**config.mk**
```make
export PLATFORM = asap7
export DESIGN_NAME = frost32_mem_bridge_flat
export DESIGN_NICKNAME = d
export VERILOG_FILES = /design/src/rtl/frost32_mem_bridge_if.sv /design/src/rtl/frost32_mem_bridge.sv /design/src/flat_wrapper.sv
export SDC_FILE = /design/constraint.sdc
export NUM_CORES = 1
export LEC_CHECK = 0
export ABC_AREA = 1
export BUFFER_PORTS_ARGS = -buffer_cell BUFx4_ASAP7_75t_R
export CAP_MARGIN = 20
export CORE_AREA = 1 1 12.5 21.2
export CORNER = BC
export DETAILED_ROUTE_END_ITERATION = 6
export DIE_AREA = 0 0 13.5 22.2
export HOLD_SLACK_MARGIN = 5.0
export PLACE_DENSITY = 0.66
export SYNTH_ARGS = -nofsm -noshare
export SYNTH_HDL_FRONTEND = slang
export SYNTH_SLANG_ARGS = --single-unit
```
**constraint.sdc**
```tcl
# times in ps, capacitances in fF
create_clock -name clk -period 410 [get_ports clk]
set_input_delay 61.5 -clock clk [delete_from_list [all_inputs] [get_ports clk]]
set_output_delay 61.5 -clock clk [all_outputs]
set_load 1 [all_outputs]
```
**src/rtl/frost32_mem_bridge_if.sv**
```systemverilog
// Bus bundle between the CPU-side load/store port, the bridge and an 8-bit synchronous RAM.
//   cpu_*  : single-request word/half/byte access port (request, address, data, type, size,
//            read result, busy, done pulse)
//   mem_*  : byte-wide RAM port (address, write strobe, write byte, read byte one cycle later)
// Modports: master = CPU + RAM environment, slave = bridge.
interface frost32_mem_bridge_if #(
  parameter int unsigned ADDR_WIDTH = 16
);
  logic                  cpu_req;
  logic [31:0]           cpu_addr;
  logic [31:0]           cpu_wr_data;
  logic                  cpu_access_type;
  logic [1:0]            cpu_access_size;
  logic [31:0]           cpu_rd_data;
  logic                  cpu_busy;
  logic                  cpu_done;
  logic [ADDR_WIDTH-1:0] mem_addr;
  logic                  mem_wr_en;
  logic [7:0]            mem_wr_data;
  logic [7:0]            mem_rd_data;

  modport master (
    output cpu_req, cpu_addr, cpu_wr_data, cpu_access_type, cpu_access_size, mem_rd_data,
    input  cpu_rd_data, cpu_busy, cpu_done, mem_addr, mem_wr_en, mem_wr_data
  );

  modport slave (
    input  cpu_req, cpu_addr, cpu_wr_data, cpu_access_type, cpu_access_size, mem_rd_data,
    output cpu_rd_data, cpu_busy, cpu_done, mem_addr, mem_wr_en, mem_wr_data
  );
endinterface

```
**src/rtl/frost32_mem_bridge.sv**
```systemverilog
// Bridges a 32/16/8-bit CPU load/store request onto an 8-bit synchronous RAM, one byte per
// cycle, big-endian, with address wrap at ADDR_WIDTH bits. All outputs are registered.
// Ports:
//   clk   : clock
//   rst_n : synchronous active-low reset
//   bus   : frost32_mem_bridge_if.slave (CPU request/response and byte RAM port)
module frost32_mem_bridge #(
  parameter int unsigned ADDR_WIDTH = 16
) (
  input  logic                 clk,
  input  logic                 rst_n,
  frost32_mem_bridge_if.slave  bus
);

  typedef enum logic [1:0] {StIdle, StRead, StWrite, StDone} state_e;

  state_e                state_q, state_d;
  logic [2:0]            cnt_q, cnt_d;     // cycle index within READ/WRITE, starts at 1
  logic [2:0]            n_q, n_d;         // bytes in this access
  logic [ADDR_WIDTH-1:0] base_q, base_d;
  logic [31:0]           sh_q, sh_d;       // write data left-aligned, next byte in [31:24]
  logic [31:0]           acc_q, acc_d;
  logic [31:0]           rd_data_q, rd_data_d;
  logic                  busy_q, busy_d;
  logic                  done_q, done_d;
  logic [ADDR_WIDTH-1:0] mem_addr_q, mem_addr_d;
  logic                  wr_en_q, wr_en_d;
  logic [7:0]            wr_data_q, wr_data_d;

  logic [2:0]            n_new;
  logic [31:0]           aligned;
  logic [ADDR_WIDTH-1:0] next_addr;

  // Size decode; reserved size 3 behaves as a full word.
  always_comb begin
    n_new   = 3'd4;
    aligned = bus.cpu_wr_data;
    unique case (bus.cpu_access_size)
      2'd1:    begin n_new = 3'd2; aligned = bus.cpu_wr_data << 16; end
      2'd2:    begin n_new = 3'd1; aligned = bus.cpu_wr_data << 24; end
      default: begin n_new = 3'd4; aligned = bus.cpu_wr_data;       end
    endcase
  end

  // Truncating add gives the modulo-2^ADDR_WIDTH wrap for free.
  assign next_addr = base_q + ADDR_WIDTH'(cnt_q);

  always_comb begin
    state_d    = state_q;
    cnt_d      = cnt_q;
    n_d        = n_q;
    base_d     = base_q;
    sh_d       = sh_q;
    acc_d      = acc_q;
    rd_data_d  = rd_data_q;
    busy_d     = busy_q;
    done_d     = 1'b0;
    mem_addr_d = mem_addr_q;
    wr_en_d    = 1'b0;
    wr_data_d  = wr_data_q;

    unique case (state_q)
      StIdle: begin
        if (bus.cpu_req) begin
          n_d        = n_new;
          base_d     = bus.cpu_addr[ADDR_WIDTH-1:0];
          mem_addr_d = bus.cpu_addr[ADDR_WIDTH-1:0];
          cnt_d      = 3'd1;
          busy_d     = 1'b1;
          acc_d      = '0;
          if (bus.cpu_access_type) begin
            state_d   = StWrite;
            wr_en_d   = 1'b1;
            wr_data_d = aligned[31:24];
            sh_d      = aligned << 8;
          end else begin
            state_d   = StRead;
          end
        end
      end

      StWrite: begin
        if (cnt_q < n_q) begin
          wr_en_d    = 1'b1;
          mem_addr_d = next_addr;
          wr_data_d  = sh_q[31:24];
          sh_d       = sh_q << 8;
          cnt_d      = cnt_q + 3'd1;
        end else begin
          state_d = StDone;
          done_d  = 1'b1;
        end
      end

      StRead: begin
        // Address leads data by one cycle, so the shift starts in cycle 2.
        if (cnt_q < n_q) begin
          mem_addr_d = next_addr;
        end
        if (cnt_q >= 3'd2) begin
          acc_d = {acc_q[23:0], bus.mem_rd_data};
        end
        if (cnt_q == n_q + 3'd1) begin
          rd_data_d = {acc_q[23:0], bus.mem_rd_data};
          state_d   = StDone;
          done_d    = 1'b1;
        end
        cnt_d = cnt_q + 3'd1;
      end

      StDone: begin
        state_d = StIdle;
        busy_d  = 1'b0;
      end

      default: begin
        state_d = StIdle;
        busy_d  = 1'b0;
      end
    endcase
  end

  always_ff @(posedge clk) begin
    if (!rst_n) begin
      state_q    <= StIdle;
      cnt_q      <= '0;
      n_q        <= '0;
      base_q     <= '0;
      sh_q       <= '0;
      acc_q      <= '0;
      rd_data_q  <= '0;
      busy_q     <= 1'b0;
      done_q     <= 1'b0;
      mem_addr_q <= '0;
      wr_en_q    <= 1'b0;
      wr_data_q  <= '0;
    end else begin
      state_q    <= state_d;
      cnt_q      <= cnt_d;
      n_q        <= n_d;
      base_q     <= base_d;
      sh_q       <= sh_d;
      acc_q      <= acc_d;
      rd_data_q  <= rd_data_d;
      busy_q     <= busy_d;
      done_q     <= done_d;
      mem_addr_q <= mem_addr_d;
      wr_en_q    <= wr_en_d;
      wr_data_q  <= wr_data_d;
    end
  end

  assign bus.cpu_rd_data = rd_data_q;
  assign bus.cpu_busy    = busy_q;
  assign bus.cpu_done    = done_q;
  assign bus.mem_addr    = mem_addr_q;
  assign bus.mem_wr_en   = wr_en_q;
  assign bus.mem_wr_data = wr_data_q;

endmodule

```
**src/flat_wrapper.sv**
```systemverilog
// flat-port wrapper written by rule: the top's interface ports become plain ports
module frost32_mem_bridge_flat 
#(
  parameter int unsigned ADDR_WIDTH = 16
)
  (clk, rst_n, bus_cpu_req, bus_cpu_addr, bus_cpu_wr_data, bus_cpu_access_type, bus_cpu_access_size, bus_mem_rd_data, bus_cpu_rd_data, bus_cpu_busy, bus_cpu_done, bus_mem_addr, bus_mem_wr_en, bus_mem_wr_data);
  frost32_mem_bridge_if #(.ADDR_WIDTH(ADDR_WIDTH)) bus_i ();
  input  logic clk;
  input  logic rst_n;
  input wire logic [$bits(bus_i.cpu_req)-1:0] bus_cpu_req;
  input wire logic [$bits(bus_i.cpu_addr)-1:0] bus_cpu_addr;
  input wire logic [$bits(bus_i.cpu_wr_data)-1:0] bus_cpu_wr_data;
  input wire logic [$bits(bus_i.cpu_access_type)-1:0] bus_cpu_access_type;
  input wire logic [$bits(bus_i.cpu_access_size)-1:0] bus_cpu_access_size;
  input wire logic [$bits(bus_i.mem_rd_data)-1:0] bus_mem_rd_data;
  output wire logic [$bits(bus_i.cpu_rd_data)-1:0] bus_cpu_rd_data;
  output wire logic [$bits(bus_i.cpu_busy)-1:0] bus_cpu_busy;
  output wire logic [$bits(bus_i.cpu_done)-1:0] bus_cpu_done;
  output wire logic [$bits(bus_i.mem_addr)-1:0] bus_mem_addr;
  output wire logic [$bits(bus_i.mem_wr_en)-1:0] bus_mem_wr_en;
  output wire logic [$bits(bus_i.mem_wr_data)-1:0] bus_mem_wr_data;
  assign bus_i.cpu_req = bus_cpu_req;
  assign bus_i.cpu_addr = bus_cpu_addr;
  assign bus_i.cpu_wr_data = bus_cpu_wr_data;
  assign bus_i.cpu_access_type = bus_cpu_access_type;
  assign bus_i.cpu_access_size = bus_cpu_access_size;
  assign bus_i.mem_rd_data = bus_mem_rd_data;
  assign bus_cpu_rd_data = bus_i.cpu_rd_data;
  assign bus_cpu_busy = bus_i.cpu_busy;
  assign bus_cpu_done = bus_i.cpu_done;
  assign bus_mem_addr = bus_i.mem_addr;
  assign bus_mem_wr_en = bus_i.mem_wr_en;
  assign bus_mem_wr_data = bus_i.mem_wr_data;
  frost32_mem_bridge #(.ADDR_WIDTH(ADDR_WIDTH)) u_core (.clk(clk), .rst_n(rst_n), .bus(bus_i));
endmodule
```
==> results of run 1 <==
==> layer usage <==
layer	GRT usage	vias to the layer above
M7	0	-
M6	0	0
M5	0.0287	2
M4	0.0280	79
M3	0.190	254
M2	0.167	3577
M1	-	2821
==> cells in the final DEF (no fill, tap or decap), types with 4 or more instances in the layout <==
cell	instances
BUFx10	16
NAND2x2	5
NAND2x1	48
AOI22x1	10
BUFx4	121
XOR2x2	6
OA211x2	28
AOI221x1	12
AOI21x1	76
BUFx12	4
INVx1	135
NAND3x1	13
INVx3	5
AND3x1	20
OR2x2	5
AO221x1	5
BUFx3	10
AO22x1	8
INVx2	5
AND2x2	14
AO21x1	40
AOI211x1	15
NOR2x1	51
OA21x2	25
OAI21x1	71
DFFHQNx1	131
==> sequential cells by signal (all words and copies together) (netlist names), 2 cells and up <==
register / flops
u_core.n_q: 3
u_core.cnt_q: 3
u_core.bus.mem_wr_data: 8
u_core.state_q: 2
u_core.bus.mem_addr: 16
u_core.acc_q: 24
u_core.sh_q: 24
u_core.base_q: 16
u_core.bus.cpu_rd_data: 32
==> area by class of cell <==
type,instances,share of cell area
Clock buffer,25,0.0474
Inverter,142,0.0527
Timing Repair Buffer,132,0.111
Multi-Input combinational cell,465,0.433
Sequential cell,131,0.316
Tap cell,148,0.0357
Clock inverter,7,0.00470
==> cells by family (layout without fill, tap and decap cells) <==
group / count (synthesis) / count (layout)
flip-flops: 131 / 131
AND/OR/NAND/NOR: 161 / 161
adder cells (fa/ha/maj): 2 / 2
buffers and inverters: 196 / 306
XOR/XNOR: 7 / 7
AO/OA/AOI/OAI: 295 / 295
==> worst max-delay path, stage by stage (launching register included) <==
cell and delay [ps]:
DFFHQNx1 75, AND2x4 41, NAND2x2 44, AND2x2 50, INVx1 63, OA211x2 43
==> worst max-delay path by stage <==
stage	end	start	cells past startpoint
after floorplan	u_core.bus.mem_addr[3]	u_core.state_q[0]	9
after global placement	u_core.acc_q[22]	u_core.state_q[0]	5
after detailed placement	u_core.acc_q[17]	u_core.state_q[0]	5
after CTS	u_core.acc_q[8]	u_core.state_q[0]	5
after global routing	u_core.acc_q[21]	u_core.state_q[0]	5
final	u_core.acc_q[21]	u_core.state_q[0]	5
==> synth_stat cells, drive strengths merged <==
cell    instances  area share
OR3             1     0.00086
NAND2          53       0.049
NOR3            1      0.0016
AOI22          10       0.014
INV           142       0.063
AO22            8       0.010
XNOR2           1      0.0016
OA211          28       0.032
XOR2            6      0.0095
AOI211         15       0.026
AO21           40       0.034
AO221           5      0.0072
DFFHQN        131        0.38
AOI221         12       0.024
FA              1      0.0020
MAJ             1      0.0013
AND3           20       0.017
AND4            2      0.0020
OAI22           2      0.0029
NAND3          13       0.021
AND2           15       0.013
AOI21          76       0.087
OAI21          71       0.082
NOR2           51       0.044
OA21           25       0.025
BUF            54       0.046
AO32            3      0.0034
OR2             5      0.0043
==> metrics by stage <==
| stage | instance area, µm² | worst slack (ps) | hold slack (ps) | instances |
|---|---|---|---|---|
| CTS | 121 | 77.9 | 17.5 | 1050 |
| floorplan | 102 | 202 | 35.1 | 792 |
| global placement | 115 | 76.1 | 36.0 | 1018 |
| finish | 121 | 74.1 | 20.3 | 1050 |
| global route | 121 | 63.4 | 16.1 | 1050 |
| detailed placement | 115 | 74.1 | 36.3 | 1018 |
==> power by group through the flow <==
| stage | combinational (mW) | sequential [mW] | clock [mW] |
|---|---|---|---|
| 4_1_cts | 0.771 | 0.746 | 0.627 |
| 2_1_floorplan | 0.637 | 0.742 | 0 |
| 3_5_place_dp | 0.769 | 0.761 | 0 |
| 6_report | 0.765 | 0.745 | 0.619 |
| 3_3_place_gp | 0.765 | 0.761 | 0 |
| 5_1_grt | 0.806 | 0.751 | 0.643 |
==> reports/results.ini, run 1 <==
[power_and_ir_drop]
powerDensity_nw_per_um2=17600
power_mw=2.13
power_frac_clock=0.291
power_leakage_nw=69.6
peakVddDrop_uv=5010
switching_power_uw=711
switching_share=0.334
power_frac_seq=0.350
power.internal_mw=1.42
p_comb_frac=0.359

[finish]
finish.utilization=0.529
regArea_um2=38.2
drive_above_1_share=0.286
final_nets=968
area_growth_pct=19.1
n_antenna_cell=0
fill_cells=1215
multiInputGateArea_um2=52.4

[worst_setup_path]
required_ps=468
arrival_ps=394
r2r-start=u_core.state_q[0]
start_kind=flop
critPathMaxFanout=25
reg2regPathDepth=5
critical_path_class=reg -> reg
cp-end-kind=flop
reg2reg_to=u_core.acc_q[21]
rrSetupSlack_ps=74

[sta]
maxClockFrequency_mhz=2980
setup_violations=0
fin_skew_ps=3.57
period_needed_ps=336
finalCritPeriodShare=0.819
slew_viol_final=0
tightest_slew_ps=159
final-hold-violation-count=0
relSlewSlack=0.503
rsz0062_at_grt=false
tns_ps=0

[cts]
cts_resized=0
clockRootBuffer=BUFx4
ctsHoldBuffers=0
post_cts.repair.setup_buffers=0
cts.reportedPaths.clkPinSlew_ps=12
clk_latency_ps=62
cts_sinks=131
cts_buffers=17
clockBufferDepth=2
h-tree-depth=4
cts_tree=built

[detailed_routing]
wl_m4_um=131
wire_per_inst_um=1.91
via_count=6733
wirelength_mm=2.00
ant_nets=0
routed_via_density=6.41
m3_length_mm=1.08
wl_m2_um=711
drtIter0Drc=81
drc=0
dr.pass1.iters=4

[yosys]
netlist_area_um2=102
seq_area_frac_synth=0.376
syn-num-nets=871
ys_ff_latch=131
yosys.area_share.xor_xnor=0.0110
yosys_warnings=1
synth_comb_area_leader=compound AO/OA/AOI/OAI gates
yosys.area_share.simple=0.152
syn_area_per_cell_um2=0.128
ys_types=35
synth_fa_ha_area_frac=0.00330
synthCells=792
synth_compound_area_frac=0.349

[placed_design]
hpwlAfterDp_mm=1.46
io_buffers=120
routabilityCongestion=0.536

[global_route]
overflow=0
track_usage=0.0854
grt_max_degree=95
grt_pass1_vias=6718
grt_pass1_wl_mm=3.22

[worst_hold_path]
whs_path_depth=3
hp-class=in -> reg
min_to=u_core.bus.cpu_rd_data[4]
worstHoldStart=bus_mem_rd_data[4]

[floorplan]
placeableCoreArea_um2=229
rows=74
num_io_pins=137
die_x_um=13.5
start_util=0.444
dieHeight_um=22.2
fp.dieArea_um2=300

[status]
status=complete, no violations

[flow_run]
max_cap_violations=0

Power figures use the tool's default switching activity.
==> run 2: changes to the inputs <==
PLACE_DENSITY = 0.68   (was 0.66)
clock period = 295 ps   (was 410 ps; I/O delays follow)
==> reports/results.ini, run 2 (synthesis gave the netlist of run 1 again) <==
[worst_setup_path]
cp-end-kind=flop
required_ps=345  ; -123 ps
critical_path_class=reg -> reg
critPathMaxFanout=22  ; -12%
r2r-start=u_core.state_q[0]
crit_start=u_core.state_q[0]
arrival_ps=317  ; -77 ps
start_kind=flop

[cts]
cts_sinks=131  ; unchanged
cts_tree=built
post_cts.repair.setup_buffers=0  ; unchanged
h-tree-depth=4  ; unchanged
cts.reportedPaths.clkPinSlew_ps=12  ; about the same
cts_resized=0  ; unchanged
clockRootBuffer=BUFx4
ctsHoldBuffers=32  ; +32
cts_buffers=17  ; unchanged
clk_latency_ps=64  ; +2 ps
clockBufferDepth=2  ; unchanged

[sta]
relSlewSlack=0.647  ; +0.144
period_needed_ps=267  ; -69.1 ps
slew_viol_final=0  ; unchanged
maxClockFrequency_mhz=3750  ; +26%
final-hold-violation-count=0  ; unchanged
fin_skew_ps=4.98  ; +1.41 ps
setup_violations=0  ; unchanged
tightest_slew_ps=113  ; -46.0 ps
finalCritPeriodShare=0.904  ; +0.0851
rsz0062_at_grt=false
tns_ps=0  ; unchanged

[global_route]
overflow=0  ; unchanged
globalRoute.busiestLayer=M3
grt_max_degree=40  ; -58%
track_usage=0.0867  ; +0.00134
use_m3=0.191  ; +0.000811
grt_pass1_wl_mm=3.27  ; +1.7%
grt_pass1_vias=6822  ; +1.5%
grt_use_m2=0.170  ; +0.00303
grt.m4_usage=0.0280  ; unchanged

[power_and_ir_drop]
power_mw=3.06  ; +44%
power_leakage_nw=72.7  ; +4.4%
powerDensity_nw_per_um2=24500  ; +39%
peakVddDrop_uv=7100  ; +42%

[finish]
fill_cells=1247  ; +2.6%
largest_reg_flops=32  ; unchanged
final_cell_mix=INVx1, DFFHQNx1, BUFx4
n_antenna_cell=0  ; unchanged
multiInputGateArea_um2=52.4  ; unchanged
regArea_um2=38.2  ; unchanged
area_growth_pct=22.9
layout_commonest_cell=INVx1
final_nets=1009  ; +4.2%
drive_above_1_share=0.317  ; +0.0310

[worst_hold_path]
hp-class=in -> reg
worstHoldStart=bus_cpu_wr_data[15]

[floorplan]
num_io_pins=137  ; unchanged
placeableCoreArea_um2=229  ; unchanged
fp.dieArea_um2=300  ; unchanged
dieHeight_um=22.2  ; unchanged
start_util=0.444  ; unchanged
die_x_um=13.5  ; unchanged
rows=74  ; unchanged

[placed_design]
io_buffers=120  ; unchanged
routabilityCongestion=0.545  ; +1.7%
hpwlAfterDp_mm=1.51  ; +2.9%

[detailed_routing]
drtIter0Drc=113  ; +40%
dr.pass1.iters=4  ; unchanged
via_count=7027  ; +4.4%
ant_nets=0  ; unchanged
wirelength_mm=2.02  ; +0.85%
wire_per_inst_um=1.85  ; -2.9%
drc=0  ; unchanged
routed_via_density=6.44  ; +0.44%

[flow_run]
max_cap_violations=0  ; unchanged

[status]
status=complete, no violations

## run 2: cell types whose count changed in the layout (fill, tap and decap cells not counted), sizes merged
cell / previous run / this run
BUF: 157 / 200
INV: 149 / 147
## run 2: path summary, 6_finish.rpt
check	endpoint	slack (ps)	depth (start not counted)
hold / removal	u_core.sh_q[23]	8	3
setup reg to reg	u_core.sh_q[27]	28	7
setup / recovery	u_core.sh_q[27]	28	7
hold reg to reg	u_core.bus.cpu_rd_data[8]	36	1
## run 2: report_power, final
part / internal (mW) / total (mW) / switching (mW)
clock network: 0.654 / 0.947 / 0.294
logic: 0.477 / 1.09 / 0.613
registers: 0.936 / 1.02 / 0.0879
## run 2: critical path, cell delays in order, from the launching register on
cell and delay, ps:
DFFHQNx1 51, NAND2x2 35, INVx2 37, NAND2x1 26
OAI21x1 24, BUFx3 40, OR2x2 26, AOI21x1 8
## run 2: routing by layer
metal | wire [µm] | up-vias
M3 | 1090 | 264
M2 | 716 | 3782
M1 | - | 2903
M6 | 0 | 0
M4 | 129 | 78
M7 | 0 | -
M5 | 79 | 0
## run 2: cell type report
cell class | instances | share of cell area
Multi-Input combinational cell | 465 | 0.420
Sequential cell | 131 | 0.306
Timing Repair Buffer | 173 | 0.133
Clock buffer | 27 | 0.0529
Inverter | 142 | 0.0510
Tap cell | 148 | 0.0346
Clock inverter | 5 | 0.00315
## run 2: through the flow
stage	hold slack [ps]	cells	worst slack [ps]	utilization	area, µm²
after floorplan	35.1	792	87.5	-	102
after global placement	36.0	1026	31.0	0.505	115
after detailed placement	36.2	1026	30.3	0.505	115
after CTS	5.57	1090	28.3	0.545	125
after global routing	5.30	1091	16.2	0.546	125
final	7.82	1091	28.2	0.546	125
==> run 3: changes to the inputs <==
PLACE_DENSITY = 0.66   (was 0.68)
clock period = 300 ps   (was 295 ps; I/O delays follow)
==> reports/results.ini, run 3 (synthesis gave the netlist of run 1 again) <==
[worst_setup_path]
cpMaxStageDelayCell=DFFHQNx1
start_kind=flop
slowest_delay_ps=65  ; +14 ps
critPathMaxFanout=17  ; -23%
cp-end-kind=flop
crit_chain=AND2x4 > NAND2x2 > OAI21x1 > BUFx3 > OR2x2 > AOI21x1
arrival_ps=320  ; +3 ps
critical_path_class=reg -> reg
required_ps=351  ; +5 ps

[sta]
maxClockFrequency_mhz=3710  ; -1.1%
period_needed_ps=270  ; +2.98 ps
finalWorstSetupSlack_ps=30.2  ; +2.02 ps
tightest_slew_ps=113  ; -0.137 ps
final-hold-violation-count=0  ; unchanged
relSlewSlack=0.648  ; about the same
setup_violations=0  ; unchanged
slew_viol_final=0  ; unchanged
rsz0062_at_grt=false
fin_skew_ps=4.18  ; -0.799 ps
finalCritPeriodShare=0.899  ; -0.00513
tns_ps=0  ; unchanged

[cts]
cts.reportedPaths.clkPinSlew_ps=11  ; about the same
clockBufferDepth=2  ; unchanged
cts_tree=built
post_cts.repair.setup_buffers=0  ; unchanged
clk_latency_ps=64  ; about the same
h-tree-depth=4  ; unchanged
cts_buffers=17  ; unchanged
cts_resized=0  ; unchanged
clockRootBuffer=BUFx4
cts_sinks=131  ; unchanged

[floorplan]
fp.dieArea_um2=300  ; unchanged
dieHeight_um=22.2  ; unchanged
num_io_pins=137  ; unchanged
start_util=0.444  ; unchanged
rows=74  ; unchanged
placeableCoreArea_um2=229  ; unchanged
die_x_um=13.5  ; unchanged

[global_route]
grt_use_m2=0.171  ; +0.000896
use_m3=0.186  ; -0.00416
grt_pass1_wl_mm=3.23  ; -1.4%
grt_max_degree=47  ; +18%
overflow=0  ; unchanged
globalRoute.busiestLayer=M3
grt_pass1_vias=6729  ; -1.4%
track_usage=0.0858  ; -0.000877
grt.m4_usage=0.0290  ; +0.000939

[detailed_routing]
wirelength_mm=2.00  ; -1.1%
wl_m4_um=128  ; -0.78%
m3_length_mm=1.09  ; -0.55%
drtIter0Drc=88  ; -22%
drc=0  ; unchanged
wl_m2_um=706  ; -1.4%
dr.pass1.iters=4  ; unchanged
ant_nets=0  ; unchanged
routed_via_density=6.33  ; -1.7%
via_count=6929  ; -1.4%
wire_per_inst_um=1.82  ; -1.4%

[finish]
drive_above_1_share=0.319  ; +0.00217
finalInstanceArea_um2=125  ; +0.16%
layout_commonest_cell=INVx1
n_antenna_cell=0  ; unchanged
largest_reg_flops=32  ; unchanged
final_nets=1012  ; +0.30%
area_growth_pct=23.1
final_cell_mix=INVx1, DFFHQNx1, BUFx4

[status]
status=complete, no violations

[placed_design]
io_buffers=120  ; unchanged
routabilityCongestion=0.545  ; about the same
hpwlAfterDp_mm=1.50  ; -0.43%
post_dp_cell_area_um2=116  ; +0.33%
dp_slack_ps=32.1  ; +1.78 ps

[flow_run]
max_cap_violations=0  ; unchanged

[worst_hold_path]
hp-class=in -> reg

[power_and_ir_drop]
powerDensity_nw_per_um2=23900  ; -2.3%
peakVddDrop_uv=7090  ; about the same
power_leakage_nw=72.9  ; +0.27%

run 3: cell types whose count changed in the layout (fill, tap and decap cells not counted), sizes merged:
cell	previous run	this run
BUF	200	203
run 3: critical path, delay by kind of cell (launching register included):
family          cells  cell delay [ps]
compound gates      2               48
buf+inv             1               38
flops               1               65
simple gates        3              100
run 3: repair_timing:
item | in CTS | in global routing
endpoints found under the hold margin | 35 | 2
setup endpoints to repair | 0 | 0
hold buffers | 31 | 2
run 3: power breakdown:
part	leakage, nW	switching, mW	internal [mW]
clock network	6.57	0.291	0.621
registers	21.3	0.0913	0.921
logic	45.0	0.596	0.474
run 3: worst paths after layout:
check / from / end / slack [ps] / cells past startpoint
min: bus_cpu_wr_data[14] / u_core.sh_q[22] / 8 / 3
max: u_core.state_q[0] / u_core.sh_q[31] / 30 / 6
max reg2reg: u_core.state_q[0] / u_core.sh_q[31] / 30 / 6
min reg2reg: u_core.bus.cpu_rd_data[6] / u_core.bus.cpu_rd_data[6] / 36 / 1
run 3: routing by layer:
| layer | vias to the layer above | share of wire |
|---|---|---|
| M7 | - | 0 |
| M6 | 0 | 0 |
| M5 | 0 | 0.037 |
| M4 | 79 | 0.064 |
| M3 | 245 | 0.54 |
| M2 | 3696 | 0.35 |
| M1 | 2909 | - |
run 3: stage by stage:
| step | std cells | util | hold WS (ps) | power [mW] |
|---|---|---|---|---|
| 2_1_floorplan | 792 | - | 35.1 | 1.88 |
| 3_3_place_gp | 1029 | 0.506 | 36.0 | 2.10 |
| 3_5_place_dp | 1029 | 0.506 | 36.3 | 2.10 |
| 5_1_grt | 1094 | 0.547 | 5.36 | 3.09 |
| 4_1_cts | 1092 | 0.546 | 5.38 | 3.02 |
| 6_report | 1094 | 0.547 | 7.51 | 2.99 |
run 3: area by class of cell:
cell class | instances | area [µm²]
fillers | 1220 | 104
inverters | 142 | 6.37
clock buffers | 27 | 6.40
well taps | 148 | 4.32
flip-flops and latches | 131 | 38.2
repair buffers | 176 | 17.0
clock inverters | 5 | 0.423
multi-input cells | 465 | 52.4
